File: src/rtl/uart_pkg.sv
// Shared definitions for the UART transmit scheduler.
//   UART_DATA_WIDTH : default frame payload width
//   PAR_EVEN/PAR_ODD: parity-type encodings carried on req_par_typ/tx_par_typ
//   sched_state_e   : scheduler FSM states
//   wrap_inc        : modulo-n increment used for the round-robin pointer
package uart_pkg;

  localparam int   UART_DATA_WIDTH = 8;
  localparam logic PAR_EVEN        = 1'b0;
  localparam logic PAR_ODD         = 1'b1;

  typedef enum logic [1:0] {
    IDLE      = 2'd0,
    ISSUE     = 2'd1,
    WAIT_BUSY = 2'd2,
    WAIT_DONE = 2'd3
  } sched_state_e;

  function automatic int unsigned wrap_inc(input int unsigned idx, input int unsigned n);
    return (idx + 32'd1 >= n) ? 32'd0 : idx + 32'd1;
  endfunction

endpackage

File: src/rtl/uart_tx_scheduler_rr_pick.sv
// Combinational round-robin selector.
// Finds the first set bit of i_req at or after i_rr_ptr, wrapping modulo NUM_REQ.
//   i_req    : request vector
//   i_rr_ptr : index with highest priority this round
//   o_found  : any request set
//   o_idx    : winning index (0 when nothing is requested)
module rr_pick #(
  parameter int NUM_REQ = 4,
  parameter int IDX_W   = $clog2(NUM_REQ)
) (
  input  logic [NUM_REQ-1:0] i_req,
  input  logic [IDX_W-1:0]   i_rr_ptr,
  output logic               o_found,
  output logic [IDX_W-1:0]   o_idx
);

  // Walk offsets from the far end back to offset 0 so the candidate
  // closest to the pointer is the last one written and therefore wins.
  always_comb begin
    int j;
    j       = 0;
    o_found = 1'b0;
    o_idx   = '0;
    for (int k = NUM_REQ - 1; k >= 0; k--) begin
      j = int'(i_rr_ptr) + k;
      if (j >= NUM_REQ) j = j - NUM_REQ;
      if (i_req[j[IDX_W-1:0]]) begin
        o_found = 1'b1;
        o_idx   = j[IDX_W-1:0];
      end
    end
  end

endmodule

File: src/rtl/uart_tx_scheduler.sv
// Round-robin scheduler sharing one UART transmitter among NUM_REQ requesters.
// One frame is in flight at a time: IDLE -> ISSUE -> WAIT_BUSY -> WAIT_DONE -> IDLE.
//
// Ports:
//   CLK, RST         : clock, asynchronous active-low reset
//   req              : per-requester frame request, held high until ack
//   req_data         : packed payloads, requester i at [i*DATA_WIDTH +: DATA_WIDTH]
//   req_par_en/typ   : per-requester parity enable / type (0 even, 1 odd)
//   ack              : one-cycle pulse to the granted requester when its frame is done
//   grant_id         : index of the current/last granted requester
//   sched_busy       : high in any state other than IDLE
//   tx_p_data        : latched byte to the transmitter
//   tx_data_valid    : one-cycle load strobe to the transmitter
//   tx_par_en/typ    : latched parity config to the transmitter
//   tx_busy          : transmitter busy flag
//   err              : watchdog timeout pulse to the granted requester
//
// Handshakes: a requester raises req with its payload/config and keeps req high
// until it sees ack; the payload is captured on the grant edge so later changes
// are ignored. Toward the transmitter, tx_data_valid is a single-cycle load
// strobe; the frame is considered accepted when tx_busy rises and complete when
// it falls again. A requester still high in the cycle ack is visible is eligible
// for the very next grant.
//
// Build option: define UART_SCHED_TIMEOUT_EN to add a watchdog on WAIT_BUSY and
// WAIT_DONE (TIMEOUT_CYCLES per state). Without it err is tied low and the FSM
// waits on the transmitter indefinitely.
module uart_tx_scheduler
  import uart_pkg::*;
#(
  parameter int NUM_REQ        = 4,
  parameter int DATA_WIDTH     = UART_DATA_WIDTH,
  parameter int TIMEOUT_CYCLES = 1024,
  parameter int ID_W           = $clog2(NUM_REQ)
) (
  input  logic                          CLK,
  input  logic                          RST,
  input  logic [NUM_REQ-1:0]            req,
  input  logic [NUM_REQ*DATA_WIDTH-1:0] req_data,
  input  logic [NUM_REQ-1:0]            req_par_en,
  input  logic [NUM_REQ-1:0]            req_par_typ,
  output logic [NUM_REQ-1:0]            ack,
  output logic [ID_W-1:0]               grant_id,
  output logic                          sched_busy,
  output logic [DATA_WIDTH-1:0]         tx_p_data,
  output logic                          tx_data_valid,
  output logic                          tx_par_en,
  output logic                          tx_par_typ,
  input  logic                          tx_busy,
  output logic [NUM_REQ-1:0]            err
);

  sched_state_e            r_state;
  logic [ID_W-1:0]         r_rr_ptr;
  logic [ID_W-1:0]         r_grant_id;
  logic [DATA_WIDTH-1:0]   r_data;
  logic                    r_par_en;
  logic                    r_par_typ;
  logic                    r_valid;
  logic [NUM_REQ-1:0]      r_ack;

  logic                    w_found;
  logic [ID_W-1:0]         w_idx;
  logic [ID_W-1:0]         w_next_ptr;
  logic [NUM_REQ-1:0]      w_grant_oh;

  rr_pick #(
    .NUM_REQ (NUM_REQ),
    .IDX_W   (ID_W)
  ) u_rr_pick (
    .i_req    (req),
    .i_rr_ptr (r_rr_ptr),
    .o_found  (w_found),
    .o_idx    (w_idx)
  );

  assign w_next_ptr = ID_W'(wrap_inc(32'(r_grant_id), NUM_REQ));
  assign w_grant_oh = NUM_REQ'(1) << r_grant_id;

`ifdef UART_SCHED_TIMEOUT_EN
  localparam int CNT_W = $clog2(TIMEOUT_CYCLES + 1);

  logic [CNT_W-1:0]   r_to_cnt;
  logic [NUM_REQ-1:0] r_err;
  logic               w_to_hit;

  // Count reaches TIMEOUT_CYCLES-1 on the last allowed cycle in the state.
  assign w_to_hit = (r_to_cnt == CNT_W'(TIMEOUT_CYCLES - 1));

  // Increments only while the FSM stays in a wait state; any transition
  // (including entry from ISSUE or between the two waits) clears it.
  always_ff @(posedge CLK or negedge RST) begin
    if (!RST) begin
      r_to_cnt <= '0;
    end else if (!w_to_hit &&
                 ((r_state == WAIT_BUSY && !tx_busy) ||
                  (r_state == WAIT_DONE &&  tx_busy))) begin
      r_to_cnt <= r_to_cnt + CNT_W'(1);
    end else begin
      r_to_cnt <= '0;
    end
  end

  assign err = r_err;
`else
  logic w_unused_timeout;
  assign w_unused_timeout = (TIMEOUT_CYCLES != 0);
  assign err              = '0;
`endif

  always_ff @(posedge CLK or negedge RST) begin
    if (!RST) begin
      r_state    <= IDLE;
      r_rr_ptr   <= '0;
      r_grant_id <= '0;
      r_data     <= '0;
      r_par_en   <= 1'b0;
      r_par_typ  <= 1'b0;
      r_valid    <= 1'b0;
      r_ack      <= '0;
`ifdef UART_SCHED_TIMEOUT_EN
      r_err      <= '0;
`endif
    end else begin
      r_ack   <= '0;
      r_valid <= 1'b0;
`ifdef UART_SCHED_TIMEOUT_EN
      r_err   <= '0;
`endif
      case (r_state)
        IDLE: begin
          if (w_found) begin
            r_grant_id <= w_idx;
            r_data     <= req_data[w_idx*DATA_WIDTH +: DATA_WIDTH];
            r_par_en   <= req_par_en[w_idx];
            r_par_typ  <= req_par_typ[w_idx];
            r_valid    <= 1'b1;  // strobe is high exactly while in ISSUE
            r_state    <= ISSUE;
          end
        end
        ISSUE: begin
          // tx_busy is deliberately not looked at here so WAIT_BUSY always
          // lasts at least one cycle.
          r_state <= WAIT_BUSY;
        end
        WAIT_BUSY: begin
          if (tx_busy) begin
            r_state <= WAIT_DONE;
          end
`ifdef UART_SCHED_TIMEOUT_EN
          else if (w_to_hit) begin
            r_err    <= w_grant_oh;
            r_rr_ptr <= w_next_ptr;
            r_state  <= IDLE;
          end
`endif
        end
        WAIT_DONE: begin
          if (!tx_busy) begin
            r_ack    <= w_grant_oh;
            r_rr_ptr <= w_next_ptr;
            r_state  <= IDLE;
          end
`ifdef UART_SCHED_TIMEOUT_EN
          else if (w_to_hit) begin
            r_err    <= w_grant_oh;
            r_rr_ptr <= w_next_ptr;
            r_state  <= IDLE;
          end
`endif
        end
        default: r_state <= IDLE;
      endcase
    end
  end

  assign ack           = r_ack;
  assign grant_id      = r_grant_id;
  assign sched_busy    = (r_state != IDLE);
  assign tx_p_data     = r_data;
  assign tx_data_valid = r_valid;
  assign tx_par_en     = r_par_en;
  assign tx_par_typ    = r_par_typ;

endmodule

File: config.mk
export PLATFORM = ihp-sg13g2
export DESIGN_NAME = uart_tx_scheduler
export DESIGN_NICKNAME = d
export VERILOG_FILES = /design/src/rtl/uart_pkg.sv /design/src/rtl/uart_tx_scheduler_rr_pick.sv /design/src/rtl/uart_tx_scheduler.sv
export SDC_FILE = /design/constraint.sdc
export NUM_CORES = 1
export LEC_CHECK = 0
export ABC_AREA = 1
export BUFFER_PORTS_ARGS = -buffer_cell sg13g2_buf_2
export CORE_MARGIN = 20
export CORE_UTILIZATION = 40
export CTS_CLUSTER_SIZE = 4
export DETAILED_ROUTE_END_ITERATION = 16
export GPL_TIMING_DRIVEN = 0
export HOLD_SLACK_MARGIN = 0.12
export PLACE_DENSITY = 0.75
export SLEW_MARGIN = 10
export SYNTH_ARGS = -nofsm -noshare
export SYNTH_HDL_FRONTEND = slang
export SYNTH_HIERARCHICAL = 1
export SYNTH_SLANG_ARGS = --single-unit
File: constraint.sdc
create_clock -name CLK -period 1.4 [get_ports CLK]
set_clock_uncertainty 0.05 [all_clocks]
set_input_delay 0.07 -clock CLK [delete_from_list [all_inputs] [get_ports CLK]]
set_output_delay 0.07 -clock CLK [all_outputs]
set_load 0.05 [all_outputs]
# Word level (Yosys, flattened, before mapping)
# Cells that the tools add are included.
dict set report op_classes {
  n_addsub 8
  magnitude_cmp 10
  n_eq_ne 6
  n_shift 2
  muxes 33
  bitwise 1
  n_reduce_logical 5
}
# cell n
set op_table {}
lappend op_table {{32-bit by 6-bit variable part select with 8-bit output} 1}
lappend op_table {{2-bit two-way mux} 12}
lappend op_table {{2-bit by 3-bit < comparator with 1-bit output, second input constant} 5}
lappend op_table {{1-bit binary-select mux with 2-bit select} 6}
lappend op_table {{3-bit greater-or-equal comparator, second input constant} 4}
lappend op_table {{1-bit two-way mux} 12}
lappend op_table {{4-bit two-way mux} 2}
lappend op_table {{2-bit one-hot mux with 4 select lines} 1}
lappend op_table {{2-bit by 1-bit subtractor with 2-bit output, second input constant} 4}
lappend op_table {{2-bit by 1-bit adder with 3-bit output, second input constant} 2}
lappend op_table {{2-bit by 2-bit adder with 3-bit output, second input constant} 2}
lappend op_table {{2-bit equality test, second input constant} 2}
lappend op_table {{2-bit inequality test, second input constant} 2}
lappend op_table {{2-bit AND reduction} 2}
lappend op_table {{1-bit by 2-bit << shifter with 4-bit output, first input constant} 1}
lappend op_table {{2-bit by 3-bit greater-or-equal comparator with 1-bit output, second input constant} 1}
lappend op_table {{3-bit AND reduction} 1}
lappend op_table {{2-bit by 1-bit equality test with 1-bit output, second input constant} 1}
lappend op_table {{2-bit zero test} 1}
lappend op_table {{2-bit by 1-bit inequality test with 1-bit output, second input constant} 1}
lappend op_table {{2-bit nonzero test} 1}
lappend op_table {{1-bit NOT} 1}
dict set report totals {
  reg_bits 21
  inputBits 47
  out_inout_bits 22
  elab_cells 73
}

# Longest topological paths before layout
# Gate-level depths: netlist (run 1).
dict set report logic_depth {
  ltp_word 11
  mapped_depth 17
  depth_no_buf 15
}

# By module
# Netlist (run 1), hierarchy kept.
# module instances cells_per_inst area_per_inst_um2 seq_area_each_um2
set by_module_without_submodules {}
lappend by_module_without_submodules {uart_tx_scheduler 1 174 2244.4 1028.8}
lappend by_module_without_submodules {rr_pick 1 38 401.0 0.0}

# Worst setup path before layout (run 1)
# OpenSTA, ideal clock, no wires.
dict set report synth_timing {
  path_type {reg-to-reg}
  startpoint {reg r_rr_ptr[0]}
  endpoint {reg r_data[3] (netlist: tx_p_data[3])}
  t_arrival_ns 1.095
  t_required_ns 1.232
  slack_ns 0.138
  stages_incl_launch_ff 15
  path_cell_list {dfrbpq_1 -> buf_16 -> xnor2_1 -> nand2_2 -> nand2_2 -> nand2_2 -> nand3_1 -> nand2_2 -> buf_8 -> buf_2 -> nand2_1 -> nand3_1 -> nand2_1 -> nand2_1 -> nand2_1}
}
dict set report synth_between {
  elab_chain_cells 10
}
# item line
set synth_lines {}
lappend synth_lines {{start, declared} uart_tx_scheduler.sv:54} ;# logic [ID_W-1:0] r_rr_ptr;
lappend synth_lines {{start signal, assigned} uart_tx_scheduler.sv:161} ;# r_rr_ptr <= w_next_ptr;
lappend synth_lines {{2-bit by 2-bit adder with 3-bit output} uart_tx_scheduler_rr_pick.sv:25} ;# j = int'(i_rr_ptr) + k;
lappend synth_lines {{3-bit greater-or-equal comparator or 2-bit by 1-bit subtractor with 2-bit output (tied branches)} uart_tx_scheduler_rr_pick.sv:26} ;# if (j >= NUM_REQ) j = j - NUM_REQ;
lappend synth_lines {{2-bit two-way mux} uart_tx_scheduler_rr_pick.sv:26}
lappend synth_lines {{1-bit binary-select mux with 2-bit select} uart_tx_scheduler_rr_pick.sv:27} ;# if (i_req[j[IDX_W-1:0]]) begin
lappend synth_lines {{1-bit two-way mux (implied by the code)} uart_tx_scheduler_rr_pick.sv:27}
lappend synth_lines {{2-bit two-way mux (3 in series)} uart_tx_scheduler_rr_pick.sv:27}
lappend synth_lines {{2-bit two-way mux (*)} uart_tx_scheduler_rr_pick.sv:27}
lappend synth_lines {{via w_idx[0]} uart_tx_scheduler.sv:63} ;# logic [ID_W-1:0] w_idx;
lappend synth_lines {{32-bit by 6-bit variable part select with 8-bit output (*)} uart_tx_scheduler.sv:134} ;# r_data <= req_data[w_idx*DATA_WIDTH +: DATA_WIDTH];
lappend synth_lines {{end signal, assigned} uart_tx_scheduler.sv:134}
lappend synth_lines {{end, declared} uart_tx_scheduler.sv:56} ;# logic [DATA_WIDTH-1:0] r_data;
# Mark *: on every way through the listed nets, which the timed path passes. The rest lies on a longest branch. The select of a mux whose other input is x is not followed.
# A chain may end at the register's enable or synchronous reset.

# Worst setup path in the final report (run 1)
dict set report layout_timing {
  startpoint {reg r_rr_ptr[0]}
  endpoint {reg r_data[2] (netlist: tx_p_data[2])}
}
# Same word-level chain as after synthesis.

==> results.md, run 1 <==
- Static Leak: 158.3 nW
- Max_slew headroom: 90.47%
- Hold Vio Cnt, Final: 0
- Buf/Inv on CP: 5
- Setup TNS: -0.1717 ns
- HPWL Detailed: 5117 µm
- Routed length on Metal2: 4079 µm
- Final Setup Violations: 6
- YS warnings: 4
- Worst r2r dst: tx_p_data[2]$_DFFE_PN0P_
- Largest stage delay on the critical path: 0.20 ns
- GPL Wtd Cong: 0.5458
- Pwr/cell area: 1149 mW/mm²
- Io pins: 69
- Critical path cell sequence: buf_8 > inv_8 > nor2_2 > nor3_2 > nor2_2 > nand2_2 > nand3_1 > nand2_2 > buf_2 > buf_8 > buf_16 > nor2_1 > nor2_1 > nand3_1 > nand3_1
- Worst slew pin tran: 0.2390 ns
- GRT overflow: 0
- Well Taps: 0
- Cell taking the most area after synthesis: dfrbpq_1
- Fin crit share: 105.2%
- Initial DRC count: 117
- Maximum root-to-sink buffer count: 2
- Mapped Area: 0.002645 mm²
- First-pass GRT wire length: 10430 µm
- Worst hold path class: input port to flop
- Yosys cell types: 24
- Max-slew violation count: 0
- Vias in the first global route: 1607
- Dpl ws: -0.5838 ns
- TritonCTS clock tree: built
- Largest net degree at the start of global routing: 9
- ANT cells: 0
- Worst path required time: 1.42 ns
- # nets final: 384
- Sequential-to-total area share from yosys stat: 38.89%
- CTS Root Cell: buf_4
- R2r setup slk: -0.07 ns
- Most frequent cells in the layout: buf_2, nand2_1, inv_1
- Tmin final: 1.472 ns
- Layout area overhead: 58.37%
- Total Power: 4.813 mW
- Worst Setup End Kind: flop
- Num CTS Buffers: 5
- Status: finished, violations left
- Number of port buffers: 64
- Yosys reg bits: 21
- Worst Slack Setup Final: -0.07212 ns
- CP Launch Point: r_rr_ptr[0]$_DFFE_PN0P_
- DRC: 0
- CP endpoint: tx_p_data[2]$_DFFE_PN0P_
- Worst-path clk slew: 0.04 ns
- Avg WL per Cell: 22.29 µm
- GRT Util Overall: 6.561%
- Detailed Route WL: 7534 µm
- Startpoint Class: flop
- Crit path depth: 15
- Via density: 4.902
- RSZ-0062 raised after global routing: true
- First-pass DRT Iterations: 4
- Synthesized area per cell: 12.48 µm²
- H-Tree Level Count: 2
- Post-route ant nets: 0
- Layout cell share with drive strength beyond 1: 37.57%
- Metal4 wire length: 355 µm
- Path depth of the worst reg2reg path: 15
- Slowest stage cell on the critical path: dfrbpq_2
- Synth top area share: 38.89%
- Worst reg2reg path startpoint: r_rr_ptr[0]$_DFFE_PN0P_
- Most common cell after layout, fill and taps aside: buf_2
- Vias post-DR: 1657
- Max frequency: 679.3 MHz
- Core Footprint: 0.006133 mm²
- Metal3 wire length: 3099 µm
- Num rows: 20
- Crit path max fanout: 8
- Clk sinks: 21
- Failing checks: setup timing
- Die width: 121.3 µm
- Height of the die: 121.3 µm
- Clock latency on the worst-skew pair: 0.19 ns
- Initial antenna violation count: 0
- Worst EP arrival: 1.49 ns
- Fill cells: 308
- CP Class: flop to flop
- Cells after Synth: 212
- Starting Density: 43.14%
- CP delay by family, top: simple AND/OR/NAND/NOR gates
- Die area: 0.01472 mm²
- Cell mode on critical path: nand3_1
- Pins over their fanout limit: 0
- Final hold slack: 0.1269 ns
- MaxCap Viol Count: 0
- Ranking of synthesized cells by area: dfrbpq_1, nand2_1, nor2_1, nand3_1, inv_1
- Max rail drop VDD: 0.02492 V
-- Yosys cell counts (all sizes together) --
| library cell | number |
|---|---|
| tielo | 1 |
| a21o | 1 |
| nor3 | 4 |
| nand2 | 63 |
| xor2 | 1 |
| buf | 11 |
| nor2b | 5 |
| xnor2 | 1 |
| o21ai | 11 |
| inv | 28 |
| nand3 | 17 |
| a21oi | 2 |
| dfrbpq | 21 |
| nor2 | 35 |
| nand2b | 11 |
-- tightest hold or removal path, cell delays in order --
cell and delay, ns:
buf_2 0.06, nand2_1 0.03, o21ai_1 0.06, nand2_1 0.04
nand3_1 0.06
-- per-stage QoR --
stage	util, %	std cells	instance area, µm²
6_report	68.31	338	4189
5_1_grt	68.31	338	4189
4_1_cts	62.66	324	3843
3_5_place_dp	54.26	290	3328
3_3_place_gp	52.96	279	3248
2_1_floorplan	-	215	2667
-- layer usage --
metal   global-route usage, %  vias up  part of all wire [%]
Metal1                      -      909                     -
Metal4                 0.1968        0                   4.7
Metal5                      0        -                     0
Metal2                  16.50      702                    54
Metal3                  10.32       46                    41
-- registers in the layout, indices dropped and copies added, names as in the netlist --
register	count
tx_data_valid	1
r_rr_ptr	2
tx_par_en	1
tx_p_data	8
tx_par_typ	1
grant_id	2
ack	4
r_state	2
-- power breakdown --
| part | internal, mW | switching (mW) |
|---|---|---|
| combinational | 1.65 | 1.65 |
| sequential | 1.15 | 0.0896 |
| clock | 0.138 | 0.133 |
-- cell type report --
cell class	instances	area, µm²	share of cell area (%)
timing repair buffer	117	1357	32.39
clock buffer	5	72.58	1.732
clock inverter	3	16.33	0.3898
multi-input combinational	151	1341	32.01
buffer	9	159.7	3.811
tie	4	29.03	0.6929
sequential	21	1031	24.60
inverter	28	183.3	4.374
-- repair_timing --
action | CTS | global route
hold buffers | 19 | 0
gates resized for setup | 23 | 32
endpoints found under the hold margin | 14 | 0
setup endpoints to repair | 13 | 12
cloned | 0 | 0
setup buffers | 9 | 15
pin swaps | 4 | 26
-- worst min path at each step --
stage	cells past startpoint	startpoint	endpoint
floorplan	0	RST	ack[0]$_DFF_PN0_
global placement	1	grant_id[1]$_DFFE_PN0P_	ack[0]$_DFF_PN0_
detailed placement	2	tx_p_data[3]$_DFFE_PN0P_	tx_p_data[3]$_DFFE_PN0P_
CTS	5	req_data[10]	tx_p_data[2]$_DFFE_PN0P_
global route	5	req_data[13]	tx_p_data[5]$_DFFE_PN0P_
finish	5	req_data[13]	tx_p_data[5]$_DFFE_PN0P_
-- logic make-up after synthesis --
group	share of synthesized area [%]
and+or+nand+nor	42.59
buffers and inverters	12.21
DFF	38.89
other	0.2743
AOI/OAI and AO/OA	4.938
xor gates and xnor gates	1.097
No activity file was read; power rests on OpenSTA's default activity.
==> inputs of run 2 (changes only) <==
- CAP_MARGIN: default -> 20
- clock period: 1.4 -> 1.76 ns (I/O delays scaled with it)
==> run 2 against run 1 <==
Cell area shrank 14%; largest power group unchanged; the flow now finishes without violations; register-to-register slack gained 0.22 ns; total power shrank 38%; flip-flop and latch count is the same; cell count shrank 9.2%; sequential share of layout area grew 4.1 points; non-clock buffer count shrank 31.
==> results.md, run 2 (synthesis gave the netlist of run 1 again) <==
- Path depth of the worst reg2reg path: 18 (+3)
- Layout area overhead: 35.53%
- Maximum root-to-sink buffer count: 2 (unchanged)
- Dpl ws: -0.2238 ns (+0.3600 ns)
- Multi-input gate area: 0.001301 mm² (-3.0%)
- Max reg flops: 8 (unchanged)
- Starting Density: 43.14% (unchanged)
- Height of the die: 121.3 µm (unchanged)
- DRC: 0 (unchanged)
- First-pass GRT wire length: 9374 µm (-10%)
- Most common cell after layout, fill and taps aside: buf_2
- Pwr/cell area: 837.8 mW/mm² (-27%)
- Hold endpoint: tx_p_data[4]$_DFFE_PN0P_
- Routed length on Metal2: 3355 µm (-18%)
- Startpoint Class: flop
- Avg WL per Cell: 20.24 µm (-9.2%)
- Hold Path Depth: 5 (unchanged)
- TritonCTS clock tree: built
- Final hold slack: 0.1277 ns (+0.0008860 ns)
- MaxCap Viol Count: 0 (unchanged)
- Io pins: 69 (unchanged)
- Total Power: 3.004 mW (-38%)
- Tmin final: 1.608 ns (+0.1358 ns)
- Status: finished clean
- Metal4 wire length: 21 µm (-94%)
- Well Taps: 0 (unchanged)
- # nets final: 353 (-8.1%)
- Initial DRC count: 42 (-64%)
- Max-slew violation count: 0 (unchanged)
- Num CTS Buffers: 5 (unchanged)
- Worst Slack Setup Final: 0.1521 ns (+0.2242 ns)
- Vias in the first global route: 1500 (-6.7%)
- Setup TNS: 0 ns (+0.1717 ns)
- Largest net degree at the start of global routing: 9 (unchanged)
- Final Setup Violations: 0 (-6)
- Die width: 121.3 µm (unchanged)
- GRT overflow: 0 (unchanged)
- First-pass DRT Iterations: 4 (unchanged)
- Die area: 0.01472 mm² (unchanged)
- Pins over their fanout limit: 0 (unchanged)
- Num rows: 20 (unchanged)
- CTS Root Cell: buf_4
- Detailed Route WL: 6215 µm (-18%)
- Placed inst area: 0.003328 mm² (unchanged)
- Max frequency: 621.9 MHz (-8.4%)
- Design Area, Final: 0.003585 mm² (-14%)
- Worst-path clk slew: 0.04 ns (about the same)
- Post-route ant nets: 0 (unchanged)
- Worst EP arrival: 1.63 ns (+0.14 ns)
- Metal3 wire length: 2838 µm (-8.4%)
- R2r setup slk: 0.15 ns (+0.22 ns)
- Max_slew headroom: 90.40% (about the same)
- CP Class: flop to flop
- Max rail drop VDD: 0.01495 V (-40%)
- Fin crit share: 91.36% (-14 points)
- HPWL Detailed: 5117 µm (unchanged)
- Clk sinks: 21 (unchanged)
- Clock latency on the worst-skew pair: 0.19 ns (about the same)
- ANT cells: 0 (unchanged)
- Most frequent cells in the layout: buf_2, nand2_1, inv_1
- Number of port buffers: 64 (unchanged)
- Worst slew pin tran: 0.2407 ns (+0.001672 ns)
- Crit path max fanout: 8 (unchanged)
- Initial antenna violation count: 0 (unchanged)
- Worst Setup End Kind: flop
- Worst path required time: 1.78 ns (+0.36 ns)
- Reg area: 0.001031 mm² (unchanged)
- Min-delay src: req_data[20]
- GPL Wtd Cong: 0.5458 (unchanged)
- Core Footprint: 0.006133 mm² (unchanged)
- H-Tree Level Count: 2 (unchanged)
- Static Leak: 180.0 nW (+14%)
- Worst hold path class: input port to flop
- RSZ-0062 raised after global routing: false
- Worst r2r dst: tx_p_data[5]$_DFFE_PN0P_
- Fill cells: 360 (+17%)
- Layout cell share with drive strength beyond 1: 34.53% (-3.0 points)
- Via density: 4.700 (-4.1%)
- Vias post-DR: 1443 (-13%)
- GRT Util Overall: 5.943% (-0.62 points)
- Hold Vio Cnt, Final: 0 (unchanged)
- Worst reg2reg path startpoint: r_rr_ptr[0]$_DFFE_PN0P_
-- run 2: changes by cell type in the layout (fill, tap and decap cells not counted), sizes merged --
cell         delta
buf            -18
dlygate4sd3    -13
-- run 2: worst max-delay path, stage by stage, from the launching register on --
cell      delay, ns
dfrbpq_2       0.21
buf_16         0.08
buf_8          0.08
inv_4          0.03
nand2_1        0.04
nand2_2        0.07
nand2_2        0.05
nand2_2        0.05
nand2_2        0.05
nand3_1        0.09
nand2_2        0.06
buf_8          0.07
buf_4          0.10
buf_2          0.09
buf_4          0.11
nor2_1         0.04
nor2_1         0.06
nand3_1        0.09
nand3_1        0.05
-- run 2: final cells by class --
cell class / count / area share [%]
Multi-Input combinational cell: 151 / 36.29
Clock buffer: 5 / 2.024
Sequential cell: 21 / 28.74
Timing Repair Buffer: 84 / 22.67
Tie cell: 4 / 0.8097
Buffer: 11 / 4.555
Clock inverter: 3 / 0.4555
Inverter: 28 / 4.453
-- run 2: what timing repair did --
item | 4_1_cts | 5_1_grt
resized for setup | 6 | 7
hold buffers | 6 | 0
pin swaps | 0 | 3
hold endpoints to repair | 10 | 0
endpoints found under the setup margin | 10 | 10
setup buffers | 0 | 3
cloned | 0 | 0
-- run 2: worst max-delay path by stage --
stage                                  from                        to  slack (ns)  cells past startpoint
global route        r_rr_ptr[0]$_DFFE_PN0P_  tx_p_data[5]$_DFFE_PN0P_        0.04                     18
finish              r_rr_ptr[0]$_DFFE_PN0P_  tx_p_data[5]$_DFFE_PN0P_        0.15                     18
global placement    r_rr_ptr[0]$_DFFE_PN0P_  tx_p_data[5]$_DFFE_PN0P_        0.25                     11
detailed placement  r_rr_ptr[0]$_DFFE_PN0P_  tx_p_data[5]$_DFFE_PN0P_       -0.22                     18
CTS                 r_rr_ptr[0]$_DFFE_PN0P_  tx_p_data[5]$_DFFE_PN0P_        0.03                     18
floorplan           r_rr_ptr[0]$_DFFE_PN0P_  tx_p_data[3]$_DFFE_PN0P_        0.50                     14
-- run 2: stage by stage --
step	instances	utilization (%)
floorplan	215	-
global placement	279	52.96
detailed placement	290	54.26
CTS	304	57.54
global route	307	58.46
finish	307	58.46
-- run 2: report_power, final --
| part | total (mW) | internal (mW) | switching [mW] |
|---|---|---|---|
| clock | 0.215 | 0.110 | 0.106 |
| combinational | 1.80 | 0.734 | 1.06 |
| sequential | 0.992 | 0.918 | 0.0736 |
-- run 2: metal layers --
metal / part of all wire (%) / global-route usage, %
Metal5: 0 / 0
Metal4: 0.34 / 0
Metal3: 46 / 10.09
Metal2: 54 / 14.14
